==> src/rtl/uart_baud_gen_frac.sv <==
// Fractional-N UART baud generator: emits an oversample tick every
// divisor_int + divisor_frac/2^FRAC_W main_clk cycles, plus bit-centre and bit-boundary pulses.
module uart_baud_gen_frac #(
  parameter int CLK_FREQ   = 150_000_000,
  parameter int BAUDRATE   = 115200,
  parameter int OVERSAMPLE = 16,
  parameter int DIV_W      = 16,
  parameter int FRAC_W     = 4
) (
  input  logic              main_clk,
  input  logic              sreset,
  input  logic              enable,
  input  logic              cfg_load,
  input  logic [DIV_W-1:0]  divisor_int,
  input  logic [FRAC_W-1:0] divisor_frac,
  input  logic              resync,
  output logic              tick_os,
  output logic              tick_mid,
  output logic              tick_bit,
  output logic              running,
  output logic              cfg_err,
  output logic [7:0]        status
);

  localparam logic [1:0] ST_IDLE = 2'd1;
  localparam logic [1:0] ST_RUN  = 2'd2;

  localparam longint unsigned OS_RATE  = 64'(BAUDRATE) * 64'(OVERSAMPLE);
  localparam longint unsigned DEF_INT  = 64'(CLK_FREQ) / OS_RATE;
  localparam longint unsigned DEF_FRAC = ((64'(CLK_FREQ) % OS_RATE) << FRAC_W) / OS_RATE;
  localparam logic [DIV_W-1:0]  DEF_INT_V  = DEF_INT[DIV_W-1:0];
  localparam logic [FRAC_W-1:0] DEF_FRAC_V = DEF_FRAC[FRAC_W-1:0];

  localparam int SUB_W = $clog2(OVERSAMPLE);
  localparam logic [SUB_W-1:0] SUB_MAX = SUB_W'(OVERSAMPLE - 1);
  localparam logic [SUB_W-1:0] SUB_MID = SUB_W'(OVERSAMPLE / 2);

  if (OVERSAMPLE != 8 && OVERSAMPLE != 16) begin : g_bad_os
    $error("uart_baud_gen_frac: OVERSAMPLE must be 8 or 16");
  end
  if (DEF_INT < 2 || (DEF_INT >> DIV_W) != 0) begin : g_bad_div
    $error("uart_baud_gen_frac: default integer divisor out of range");
  end

  logic [1:0]        state_q, state_d;
  logic [DIV_W-1:0]  cnt_q, cnt_d;
  logic [FRAC_W-1:0] acc_q, acc_d;
  logic [SUB_W-1:0]  sub_q, sub_d;
  logic [DIV_W-1:0]  act_int_q, act_int_d;
  logic [FRAC_W-1:0] act_frac_q, act_frac_d;
  logic [DIV_W-1:0]  sh_int_q, sh_int_d;
  logic [FRAC_W-1:0] sh_frac_q, sh_frac_d;
  logic              pend_q, pend_d;
  logic              cfg_err_q, cfg_err_d;
  logic              tick_os_q, tick_os_d;
  logic              tick_mid_q, tick_mid_d;
  logic              tick_bit_q, tick_bit_d;
  logic              running_q, running_d;
  logic [7:0]        status_q, status_d;

  logic [FRAC_W:0]   sum;
  logic              carry;
  logic              period_end;
  logic              load_ok;
  logic              apply_now;
  logic [SUB_W-1:0]  sub_nx;

  always_comb begin
    state_d    = state_q;
    cnt_d      = cnt_q;
    acc_d      = acc_q;
    sub_d      = sub_q;
    act_int_d  = act_int_q;
    act_frac_d = act_frac_q;
    sh_int_d   = sh_int_q;
    sh_frac_d  = sh_frac_q;
    pend_d     = pend_q;
    cfg_err_d  = cfg_err_q;
    tick_os_d  = 1'b0;
    tick_mid_d = 1'b0;
    tick_bit_d = 1'b0;
    apply_now  = 1'b0;

    sum   = {1'b0, acc_q} + {1'b0, act_frac_q};
    carry = sum[FRAC_W];
    // A carried period is one cycle longer; the counter then reaches act_int itself,
    // which still fits in DIV_W bits.
    period_end = carry ? (cnt_q == act_int_q) : (cnt_q == act_int_q - DIV_W'(1));
    sub_nx     = (sub_q == SUB_MAX) ? '0 : sub_q + SUB_W'(1);
    load_ok    = cfg_load && (divisor_int >= DIV_W'(2));

    if (cfg_load) cfg_err_d = !load_ok;

    if (state_q != ST_RUN) begin
      apply_now = 1'b1;
      if (enable) state_d = ST_RUN;
    end else if (!enable) begin
      state_d   = ST_IDLE;
      cnt_d     = '0;
      acc_d     = '0;
      sub_d     = '0;
      apply_now = 1'b1;
    end else if (resync) begin
      // Resync wins over a coincident period end: that tick is dropped.
      cnt_d     = '0;
      acc_d     = '0;
      sub_d     = '0;
      apply_now = 1'b1;
    end else if (period_end) begin
      cnt_d      = '0;
      acc_d      = sum[FRAC_W-1:0];
      sub_d      = sub_nx;
      tick_os_d  = 1'b1;
      tick_mid_d = (sub_nx == SUB_MID);
      tick_bit_d = (sub_nx == '0);
      apply_now  = 1'b1;
    end else begin
      cnt_d = cnt_q + DIV_W'(1);
    end

    // A mid-period load waits in the shadow until the next period start.
    if (load_ok) begin
      sh_int_d  = divisor_int;
      sh_frac_d = divisor_frac;
      if (apply_now) begin
        act_int_d  = divisor_int;
        act_frac_d = divisor_frac;
        pend_d     = 1'b0;
      end else begin
        pend_d = 1'b1;
      end
    end else if (pend_q && apply_now) begin
      act_int_d  = sh_int_q;
      act_frac_d = sh_frac_q;
      pend_d     = 1'b0;
    end

    running_d = (state_d == ST_RUN);
    status_d  = {6'd0, state_d};
  end

  always_ff @(posedge main_clk) begin
    if (sreset) begin
      state_q    <= ST_IDLE;
      cnt_q      <= '0;
      acc_q      <= '0;
      sub_q      <= '0;
      act_int_q  <= DEF_INT_V;
      act_frac_q <= DEF_FRAC_V;
      sh_int_q   <= DEF_INT_V;
      sh_frac_q  <= DEF_FRAC_V;
      pend_q     <= 1'b0;
      cfg_err_q  <= 1'b0;
      tick_os_q  <= 1'b0;
      tick_mid_q <= 1'b0;
      tick_bit_q <= 1'b0;
      running_q  <= 1'b0;
      status_q   <= 8'd1;
    end else begin
      state_q    <= state_d;
      cnt_q      <= cnt_d;
      acc_q      <= acc_d;
      sub_q      <= sub_d;
      act_int_q  <= act_int_d;
      act_frac_q <= act_frac_d;
      sh_int_q   <= sh_int_d;
      sh_frac_q  <= sh_frac_d;
      pend_q     <= pend_d;
      cfg_err_q  <= cfg_err_d;
      tick_os_q  <= tick_os_d;
      tick_mid_q <= tick_mid_d;
      tick_bit_q <= tick_bit_d;
      running_q  <= running_d;
      status_q   <= status_d;
    end
  end

  assign tick_os  = tick_os_q;
  assign tick_mid = tick_mid_q;
  assign tick_bit = tick_bit_q;
  assign running  = running_q;
  assign cfg_err  = cfg_err_q;
  assign status   = status_q;

endmodule

==> config.mk <==
export PLATFORM = ihp-sg13g2
export DESIGN_NAME = uart_baud_gen_frac
export DESIGN_NICKNAME = d
export VERILOG_FILES = /design/src/rtl/uart_baud_gen_frac.sv
export SDC_FILE = /design/constraint.sdc
export NUM_CORES = 1
export LEC_CHECK = 0
export BUFFER_PORTS_ARGS = -buffer_cell sg13g2_buf_2
export CAP_MARGIN = 20
export CORE_MARGIN = 20
export CORE_UTILIZATION = 59
export DETAILED_ROUTE_END_ITERATION = 8
export HOLD_SLACK_MARGIN = 0.02
export PLACE_DENSITY = 0.81
export SETUP_SLACK_MARGIN = 0.15
export SYNTH_ARGS = -nofsm -noshare
export SYNTH_HDL_FRONTEND = slang
export SYNTH_SLANG_ARGS = --single-unit
==> constraint.sdc <==
create_clock -name main_clk -period 2.3 [get_ports main_clk]
set_input_delay 0.46 -clock main_clk [delete_from_list [all_inputs] [get_ports main_clk]]
set_output_delay 0.46 -clock main_clk [all_outputs]
set_load 0.02 [all_outputs]
# Word-level counts from Yosys, hierarchy flattened
# Cells that the tools add are included.
# op_classes
n_lt_le_gt_ge,1
n_mux,27
n_addsub,4
n_reduce_logical,9
n_bitwise,3
eq_ne,8
# ops
operator,count
16-bit 2-to-1 mux,6
4-bit 2-to-1 mux,10
16-bit == test,2
16-bit by 1-bit adder with 16-bit output (second input constant),1
16-bit by 2-bit greater-or-equal comparator with 1-bit output (second input constant),1
16-bit by 1-bit subtractor with 16-bit output (second input constant),1
4-bit == test (second input constant),2
1-bit 2-to-1 mux,8
2-bit 2-to-1 mux,3
4-bit by 4-bit adder with 5-bit output,1
5-bit OR reduction,1
4-bit by 1-bit adder with 4-bit output (second input constant),1
4-bit logical NOT,1
2-bit AND reduction,2
4-bit OR reduction,1
3-bit by 1-bit != test with 1-bit output (second input constant),1
1-bit NOT,3
2-bit == test (second input constant),1
1-bit logical AND,2
2-bit by 1-bit != test with 1-bit output (second input constant),1
2-bit != test (second input constant),1
2-bit nonzero test,1
1-bit logical NOT,1
# totals
output_inout_bits,13
reg_bits,78
wordCells,67

# Logic depth before layout (Yosys ltp)
# Gate-level depths: netlist of run 1.
# depth
word_depth,10
ltp_mapped,13

# Least setup slack after synthesis of run 1
# Ideal clock, no wire load.
# synth_path
path_kind,reg2reg
start,register act_int_q[5]
end,register act_frac_q[1]
setup_time_ns,0.122
stages_incl_launch_ff,13
t_required_ns,2.178
arrival_time_ns,1.810
synth_period_minus_slack_ns,1.933
slack_ns,0.367
n_path_buf,4
cell_sequence,dfrbpq_1 > buf_4 > or4_1 > or4_1 > buf_4 > or3_1 > o21ai_1 > nand4_1 > or4_1 > buf_4 > a21oi_2 > buf_8 > mux2_1
# synth_between
elab_chain_len,10
word_cells_on_any_way,12
classes_between,add/sub: 1; eq/ne: 3; mux: 5; reduce/logical: 3
# synth_rtl
item,line,text
from (decl),49,"logic [DIV_W-1:0] act_int_q, act_int_d;"
from (signal assigned),164,act_int_q <= act_int_d;
16-bit by 1-bit subtractor with 16-bit output,88,period_end = carry ? (cnt_q == act_int_q) : (cnt_q == act_int_q - DIV_W'(1));
16-bit == test,88,
1-bit 2-to-1 mux *,88,
1-bit 2-to-1 mux *,109,end else if (period_end) begin
1-bit 2-to-1 mux *,103,end else if (resync) begin
1-bit 2-to-1 mux *,97,end else if (!enable) begin
1-bit 2-to-1 mux *,94,if (state_q != ST_RUN) begin
1-bit logical AND,132,end else if (pend_q && apply_now) begin
2-bit nonzero test (no line),--,
2-bit AND reduction (no line) *,--,
to (signal assigned),165,act_frac_q <= act_frac_d;
to (decl),50,"logic [FRAC_W-1:0] act_frac_q, act_frac_d;"
# Mark *: on every way between the ends. The rest lies on a longest branch, timed or not.
# A chain may end at the register's enable or synchronous reset.

# Final worst setup path of run 1
# layout_path
start,register act_int_q[5]
end,register cnt_q[12]
# layout_between
elab_chain_len,6
word_cells_on_any_way,7
classes_between,add/sub: 1; eq/ne: 2; mux: 4
# layout_rtl
item,line,text
16-bit by 1-bit subtractor with 16-bit output,88,
16-bit == test,88,
1-bit 2-to-1 mux *,88,
16-bit 2-to-1 mux *,109,
16-bit 2-to-1 mux *,103,
16-bit 2-to-1 mux *,97,
to (signal assigned),161,cnt_q <= cnt_d;
to (decl),46,"logic [DIV_W-1:0] cnt_q, cnt_d;"
# Marks and branches as above.

==> summary.txt, run 1 <==
LEAKAGE = 260 nW
Count of different cell masters after synthesis = 33
Routed len/inst = 21.8 um
Tmin final = 2.06 ns
Tapcells = 0
I/O Pins = 38
Detailed-route vias per instance = 5.79
Seq/Total Area, Yosys = 45.7%
Clk network pwr share = 31.1%
DR pass1 iterations = 4
CP Cell Sequence = or4_1, or4_1, nor4_1, o21ai_1, mux2_1, nand2_1, or4_1, buf_1, a21oi_2, buf_2, nor3_1
Post-route setup TNS = 0 ns
Antenna Nets Post-Route = 0
Share of post-route cells with drive strength above 1 = 10.3%
Dominant cell type by area after synthesis = dfrbpq_1
Clk_skew = 0.00310 ns
CTS Buf Count = 17
Max Cap Viol = 0
Vias in the first global route = 3,550
H-tree Lvls = 4
Initial antenna violation count = 0
Skew-Pair Late Insertion Delay = 0.33 ns
Startpoint types = flip-flop
CP most frequent cell = or4_1
Avg Inst Size Synth = 16.0 sq um
Fmax = 484 MHz
Worst IR Drop VDD = 5.15 mV
Final max-slew violation count = 0
Fill count = 597
Min-delay worst type = input pin to flip-flop
Internal = 2.36 mW
Reg2Reg Depth = 11
Kind of critical path = flip-flop to flip-flop
Commonest cells after routing, fill and taps aside = 72 x dfrbpq_1, 72 x tiehi, 69 x nand2_1
Critical path data required time = 2.51 ns
Cell count after placement = 587
Post-synthesis cell count = 484
Post-CTS Hold Fix Bufs = 0
Primary FF master, synth = dfrbpq_1
CTS tree = built
Area contributors post-synth = dfrbpq_1 46%, mux2_1 7.3%, nand2_1 6.5%
Detailed placer's ending HPWL = 10,500 um
CP peak stage delay = 0.26 ns
Clk sinks = 72
DRT iter0 DRCs = 167
CTS max path bufs = 2
Failing checks = max-fanout violations
Combinational share of power = 7.7%
Tot GR Track Use = 8.07%
Starting density of the core = 61.7%
Syn Std Cell Area = 0.00772 sq mm
Crit end category = flip-flop
Sw frac = 17.5%
Synth Register Bits = 72
Number of antenna diodes = 0
NetSw = 0.499 mW
Total global routing overflow = 0
Vias = 3,604
CP max FO = 8
Ys Warns = 1
Post-route DRC = 0
Placeable Area = 0.0125 sq mm
Crit path DAT = 2.27 ns
Rows = 29
Slew margin rel. = 87.7%
First-pass GRT wire length = 21,800 um
Final Net Count = 641
Max-fanout violation count = 1
Hold path depth = 2
Worst-Margin Slew = 0.308 ns
Root buffer cell = buf_4
Final Non-Filler Cells = 622
Die width = 154 um
Largest net degree at the start of global routing = 17
RSZ-0062 raised after global routing = yes
Final Hold Fails = 0
Slowest-stage cell, CP = or4_1
Reg power frac = 61.2%
Die Span Y = 154 um
Port bufs = 31
Status = complete, but fails checks
Die ar. = 0.0238 sq mm
Overall routed net length = 13,600 um
Period utilization = 89.7%
Area Growth Syn to Fin = 17.4%
Yosys top cell area share = 45.7%
Gpl congestion = 0.504
Final setup viols = 0
Worst-path clk slew = 0.03 ns
PwrDens = 315 mW/mm^2
==> logic make-up after synthesis <==
group | share of synthesized area, %
other | 0.188
muxes | 7.28
xor gates and xnor gates | 5.83
buffers and inverters | 5.43
DFF | 45.7
and+or+nand+nor | 26.4
AOI/OAI and AO/OA | 9.23
==> cell type report <==
class                           count  area (sq um)  area share [%]
Tie cell                           78           566            6.24
Multi-Input combinational cell    360          3790            41.8
Timing Repair Buffer               74           682            7.52
Sequential cell                    72          3530            38.9
Clock buffer                       17           392            4.32
Inverter                           13          70.8           0.780
Clock inverter                      8          43.5           0.480
==> final timing paths <==
kind / end / slack [ns] / startpoint
setup / recovery: cnt_q[12] / 0.24 / act_int_q[5]
hold / removal: status[0] / 0.30 / enable
hold reg to reg: sh_frac_q[3] / 0.31 / sh_frac_q[3]
setup reg to reg: cnt_q[12] / 0.24 / act_int_q[5]
==> worst max-delay path, delay by kind of cell (launching register included) <==
family	cells	cell delay, ns
AO/OA/AOI/OAI	2	0.20
buffers and inverters	2	0.29
flip-flops	1	0.21
multiplexers	1	0.15
AND/OR/NAND/NOR	6	1.10
==> state kept, by name, summed over array words and instances, names as in the netlist, 2 cells and up <==
register and count:
acc_q 4, act_frac_q 4, act_int_q 16, cnt_q 16, sh_frac_q 4, sh_int_q 16, status 2, sub_q 4
==> cells in the mapped netlist (all sizes together), types with 14 or more instances <==
cell and instances:
dfrbpq 72, nand2 69, buf 37, a21oi 36, mux2 31, nor2 27, nor3 27, nor2b 23
nand3 19, xnor2 17, o21ai 14, xor2 14
==> metal layers <==
layer	up-vias	wire length, um	GRT usage (%)	share of wire, %
Metal2	1563	6900	20.3	51
Metal5	-	28	0	0.21
Metal3	125	5950	12.7	44
Metal4	5	692	0.251	5.1
Metal1	1911	-	-	-
==> power by group through the flow <==
stage          combinational (mW)  clock [mW]  sequential [mW]
2_1_floorplan               0.154           0             1.76
3_3_place_gp                0.203           0             1.76
3_5_place_dp                0.209           0             1.76
4_1_cts                     0.210       0.904             1.75
5_1_grt                     0.245       0.959             1.75
6_report                    0.221       0.887             1.75
==> through the flow <==
step           total power, mW  instance area, sq um  hold WS (ns)  utilization, %  worst slack (ns)
2_1_floorplan             1.91                  8270         0.278               -             0.367
3_3_place_gp              1.96                  8500         0.299            67.8             0.140
3_5_place_dp              1.97                  8500         0.301            67.8            0.0851
4_1_cts                   2.86                  8950         0.289            71.5             0.172
5_1_grt                   2.95                  9070         0.286            72.4             0.112
6_report                  2.85                  9070         0.302            72.4             0.236
==> repair_timing <==
action / in CTS / in global routing
setup buffers: 2 / 8
pin swaps: 1 / 5
resized for setup: 0 / 4
setup endpoints to repair: 27 / 39
Note: power is estimated with default switching activity, not from simulation.
==> run 2: changes to the inputs <==
--- a/config.mk
+++ b/config.mk
@@ -5,13 +5,13 @@
 export SDC_FILE = /design/constraint.sdc
 export NUM_CORES = 1
 export LEC_CHECK = 0
-export BUFFER_PORTS_ARGS = -buffer_cell sg13g2_buf_2
 export CAP_MARGIN = 20
 export CORE_MARGIN = 20
 export CORE_UTILIZATION = 59
 export DETAILED_ROUTE_END_ITERATION = 8
+export DONT_BUFFER_PORTS = 1
 export HOLD_SLACK_MARGIN = 0.02
-export PLACE_DENSITY = 0.81
+export PLACE_DENSITY = 0.77
 export SETUP_SLACK_MARGIN = 0.15
 export SYNTH_ARGS = -nofsm -noshare
 export SYNTH_HDL_FRONTEND = slang
==> run 2 against run 1 <==
Sequential share of layout area up 1.8 points. Critical path depth up 1. The flow still finishes with violations (max-fanout violations). Fmax up 1.4%. Non-clock buffer count down 43. Clock power up 1%. Clock skew up 0.0016 ns. First-iteration DRC count down 6.0%. Combinational power down 19%. Worst hold slack worse by 0.12 ns. Utilization down 3.1 points.
==> summary.txt, run 2 (synthesized netlist as in run 1, its figures left out) <==
Status = complete, but fails checks
Failing checks = max-fanout violations
Slew margin rel. = 87.7%
Max Cap Viol = 0
Die Span Y = 154 um
DR pass1 iterations = 4
Critical path data required time = 2.51 ns
CP max FO = 8
Kind of critical path = flip-flop to flip-flop
Share of post-route cells with drive strength above 1 = 6.56%
Max-fanout violation count = 1
Metal4 usage = 0.251%
First-pass GRT wire length = 21,400 um
Crit path launch = act_int_q[7]
Worst-Margin Slew = 0.308 ns
Period utilization = 88.5%
Tmin final = 2.04 ns
Clk_skew = 0.00469 ns
Root buffer cell = buf_4
Vias = 3,456
H-tree Lvls = 4
I/O Pins = 38
Vias in the first global route = 3,404
Port bufs = 0
Reg2Reg Depth = 12
Largest net degree at the start of global routing = 64
PwrDens = 326 mW/mm^2
Gpl congestion = 0.515
R2R setup slack = 0.26 ns
Crit end category = flip-flop
Die width = 154 um
Detailed placer's ending HPWL = 10,000 um
Final Net Count = 598
Routed len/inst = 23.2 um
LEAKAGE = 270 nW
Metal2 Track Usage GR = 20.4%
Post-route DRC = 0
Number of antenna diodes = 0
Final setup viols = 0
Crit path DAT = 2.24 ns
Worst IR Drop VDD = 3.45 mV
Detailed-route vias per instance = 5.97
Worst R2R End = cnt_q[9]
Gr busiest metal = Metal2
Top flop regs = act_int_q: 16 flops, cnt_q: 16 flops, sh_int_q: 16 flops
Post-CTS Hold Fix Bufs = 0
Die ar. = 0.0238 sq mm
CTS tree = built
Tapcells = 0
Clk sinks = 72
Starting density of the core = 61.7%
Placeable Area = 0.0125 sq mm
Pwr Total = 2.83 mW
Final Hold Fails = 0
DRT iter0 DRCs = 157
CTS Buf Count = 17
Dpl ws = 0.0231 ns
Antenna Nets Post-Route = 0
Startpoint types = flip-flop
Min-delay worst type = input pin to flip-flop
Final worst slack = 0.265 ns
Final max-slew violation count = 0
CTS max path bufs = 2
Total global routing overflow = 0
Post-route setup TNS = 0 ns
Fill count = 656
Tot GR Track Use = 7.90%
Rows = 29
Initial antenna violation count = 0
Skew-Pair Late Insertion Delay = 0.34 ns
Worst-path clk slew = 0.04 ns
Area Growth Syn to Fin = 12.5%
Metal3 Usage GRT = 12.0%
Fmax = 491 MHz
RSZ-0062 raised after global routing = yes
Commonest cells after routing, fill and taps aside = 72 x tiehi, 68 x nand2_1, 67 x dfrbpq_1
R2r startpoint = act_int_q[7]
Commonest non-fill, non-tap cell in the layout = tiehi
Overall routed net length = 13,400 um
CP Capture Point = cnt_q[9]
Final core area utilization = 69.4%
-- run 2: worst max-delay path, stage by stage, from the launching register on --
cell	delay (ns)
dfrbpq_2	0.21
or4_1	0.24
or4_1	0.24
buf_1	0.10
or4_1	0.16
o21ai_1	0.06
mux2_1	0.14
a21o_1	0.11
or4_1	0.13
buf_1	0.14
a21oi_2	0.11
buf_2	0.15
nor3_1	0.10
-- run 2: worst min path at each step --
stage / start / to / slack [ns] / depth (start not counted)
4_1_cts: sreset / acc_q[0] / 0.19 / 1
3_5_place_dp: sh_frac_q[3] / sh_frac_q[3] / 0.30 / 2
2_1_floorplan: sub_q[3] / tick_mid / 0.28 / 1
3_3_place_gp: sh_int_q[2] / sh_int_q[2] / 0.30 / 2
6_report: sreset / sub_q[1] / 0.18 / 1
5_1_grt: enable / running / 0.18 / 1
-- run 2: metal layers --
metal / vias up / wire length, um
Metal3: 96 / 5840
Metal5: - / 40
Metal1: 1829 / -
Metal4: 3 / 645
Metal2: 1528 / 6880
-- run 2: report_power, final --
part	switching [mW]	internal (mW)	total, mW
clock	0.361	0.535	0.896
sequential	0.0239	1.73	1.75
combinational	0.104	0.0756	0.179
total	0.489	2.34	2.83
-- run 2: final cells by class --
| class | instances | area [sq um] | area share, % |
|---|---|---|---|
| clock buffer | 17 | 392 | 4.51 |
| clock inverter | 8 | 43.5 | 0.501 |
| sequential | 72 | 3540 | 40.7 |
| timing repair buffer | 31 | 281 | 3.24 |
| multi-input combinational | 360 | 3800 | 43.7 |
| tie | 78 | 566 | 6.52 |
| inverter | 13 | 70.8 | 0.815 |
-- run 2: what timing repair did --
item / CTS / global route
endpoints found under the setup margin: 38 / 44
hold endpoints to repair: 0 / 0
pin swaps: 1 / 8
resized for setup: 1 / 9
setup buffers: 5 / 8
cloned: 0 / 0
-- run 2: metrics by stage --
step | instances | hold slack [ns] | instance area, sq um
after floorplan | 560 | 0.278 | 8270
after global placement | 541 | 0.298 | 8090
after detailed placement | 541 | 0.304 | 8090
after CTS | 571 | 0.187 | 8580
after global routing | 579 | 0.176 | 8690
final | 579 | 0.179 | 8690
==> run 3: changes to the inputs <==
--- a/config.mk
+++ b/config.mk
@@ -7,11 +7,11 @@
 export LEC_CHECK = 0
 export CAP_MARGIN = 20
 export CORE_MARGIN = 20
-export CORE_UTILIZATION = 59
+export CORE_UTILIZATION = 57
 export DETAILED_ROUTE_END_ITERATION = 8
 export DONT_BUFFER_PORTS = 1
 export HOLD_SLACK_MARGIN = 0.02
-export PLACE_DENSITY = 0.77
+export PLACE_DENSITY = 0.78
 export SETUP_SLACK_MARGIN = 0.15
 export SYNTH_ARGS = -nofsm -noshare
 export SYNTH_HDL_FRONTEND = slang
==> constraint.sdc (replaced) <==
create_clock -name main_clk -period 1.8 [get_ports main_clk]
set_input_delay 0.36 -clock main_clk [delete_from_list [all_inputs] [get_ports main_clk]]
set_output_delay 0.36 -clock main_clk [all_outputs]
set_load 0.02 [all_outputs]
==> run 3 against run 2 <==
The flow finishes with violations (max-fanout violations, negative setup slack). Register-to-register slack got worse by 0.36 ns. Combinational power increased by 64%. Utilization increased by 2.8 points. Cell count increased by 11%. Sequential share of layout area fell by 3.5 points. Die area up 2.6%. Fmax up 7.3%. Wire length up 7.1%. Critical path type unchanged.
==> summary.txt, run 3 (synthesized netlist as in run 1, its figures left out) <==
Worst IR Drop VDD = 6.72 mV
CP peak stage delay = 0.24 ns
Max-fanout violation count = 1
Final Net Count = 657
Final setup viols = 45
Metal2 Track Usage GR = 21.6%
Tot GR Track Use = 8.29%
PwrDens = 390 mW/mm^2
Crit path DAT = 2.11 ns
Min-delay worst type = input pin to flip-flop
Failing checks = max-fanout violations, negative setup slack
Reg power frac = 60.1%
Period utilization = 105%
Area Growth Syn to Fin = 23.1%
Internal = 3.07 mW
Final max-slew violation count = 0
CP most frequent cell = a21o_1
Die ar. = 0.0245 sq mm
Worst-path clk slew = 0.04 ns
Slowest-stage cell, CP = or4_1
Root buffer cell = buf_4
Clk sinks = 72
H-tree Lvls = 4
Detailed placer's ending HPWL = 10,700 um
Finished Cell Area = 0.00951 sq mm
Final Hold Fails = 0
Fill count = 606
Vias in the first global route = 3,684
NetSw = 0.642 mW
CTS tree = built
Vias = 3,719
Total global routing overflow = 0
Antenna Nets Post-Route = 0
Slew margin rel. = 88.5%
Post-CTS Hold Fix Bufs = 0
Tapcells = 0
Clk network pwr share = 32.0%
Metal4 usage = 0.190%
Gpl congestion = 0.508
Fmax = 527 MHz
Final Non-Filler Cells = 645
RSZ-0062 raised after global routing = yes
Die Span Y = 156 um
Max Cap Viol = 0
CTS Buf Count = 17
Fin Hold WS = 0.0922 ns
Critical path data required time = 2.02 ns
CP Cell Sequence = a22oi_1, o21ai_1, buf_2, a21o_1, a21oi_2, buf_2, a21o_1, a21o_1, or4_1, a21oi_2, buf_8, buf_16, mux2_1
Metal3 Usage GRT = 12.5%
Kind of critical path = flip-flop to flip-flop
Register Area = 0.00353 sq mm
Die width = 156 um
Routed len/inst = 22.3 um
Top flop regs = act_int_q: 16 flops, cnt_q: 16 flops, sh_int_q: 16 flops
Initial antenna violation count = 0
Buf/Inv on CP = 4
Tmin final = 1.90 ns
Post-route setup TNS = -3.21 ns
Startpoint types = flip-flop
Starting density of the core = 58.6%
DR pass1 iterations = 4
I/O Pins = 38
Gr busiest metal = Metal2
CP max FO = 8
Post-route DRC = 0
Placed Area = 0.00855 sq mm
Worst-Margin Slew = 0.289 ns
Share of post-route cells with drive strength above 1 = 11.9%
Cell count after placement = 600
Placeable Area = 0.0132 sq mm
First-pass GRT wire length = 22,900 um
Commonest non-fill, non-tap cell in the layout = buf_1
Port bufs = 0
CTS max path bufs = 2
Number of antenna diodes = 0
Final worst slack = -0.0971 ns
Sw frac = 17.3%
Area of the multi-input gates = 0.00398 sq mm
Skew-Pair Late Insertion Delay = 0.34 ns
Detailed-route vias per instance = 5.77
Status = complete, but fails checks
DRT iter0 DRCs = 174
Critical path's top delay family = compound AO/OA/AOI/OAI gates
Combinational share of power = 7.9%
Overall routed net length = 14,400 um
Rows = 30
LEAKAGE = 283 nW
Pwr Total = 3.71 mW
Crit end category = flip-flop
Clk_skew = 0.00836 ns
Largest net degree at the start of global routing = 64
Commonest cells after routing, fill and taps aside = 73 x buf_1, 72 x tiehi, 68 x nand2_1, 68 x dfrbpq_1, 32 x a21oi_1
==> run 3: worst paths after layout <==
path	start	slack [ns]	to	cells past startpoint
max reg2reg	acc_q[1]	-0.1	act_int_q[1]	13
min reg2reg	sh_int_q[2]	0.30	sh_int_q[2]	2
max	acc_q[1]	-0.1	act_int_q[1]	13
min	sreset	0.09	pend_q	1
==> run 3: power groups by stage <==
| stage | sequential, mW | combinational, mW | clock, mW |
|---|---|---|---|
| finish | 2.23 | 0.293 | 1.19 |
| global route | 2.23 | 0.319 | 1.28 |
| CTS | 2.23 | 0.278 | 1.21 |
| detailed placement | 2.25 | 0.251 | 0 |
| global placement | 2.25 | 0.245 | 0 |
| floorplan | 2.25 | 0.197 | 0 |
==> run 3: layout make-up <==
type	count	share of cell area [%]
clock buffers	24	4.66
clock inverters	8	0.458
inverters	13	0.744
multi-input cells	360	41.8
flip-flops and latches	72	37.2
tie cells	78	5.95
repair buffers	90	9.22
==> run 3: repair_timing <==
action,4_1_cts,5_1_grt
gates resized for setup,39,10
pin swaps,21,13
endpoints found under the hold margin,0,0
setup endpoints to repair,48,48
setup buffers,7,6
==> run 3: routing by layer <==
layer / routed length (um) / vias up
Metal5: 8 / -
Metal4: 551 / 2
Metal3: 6060 / 108
Metal2: 7750 / 1656
Metal1: - / 1953
==> run 3: stage by stage <==
| step | util (%) | setup slack, ns |
|---|---|---|
| 3_5_place_dp | 64.9 | -0.187 |
| 6_report | 72.2 | -0.0971 |
| 2_1_floorplan | - | -0.0426 |
| 4_1_cts | 71.3 | -0.0521 |
| 3_3_place_gp | 64.9 | -0.175 |
| 5_1_grt | 72.2 | -0.226 |
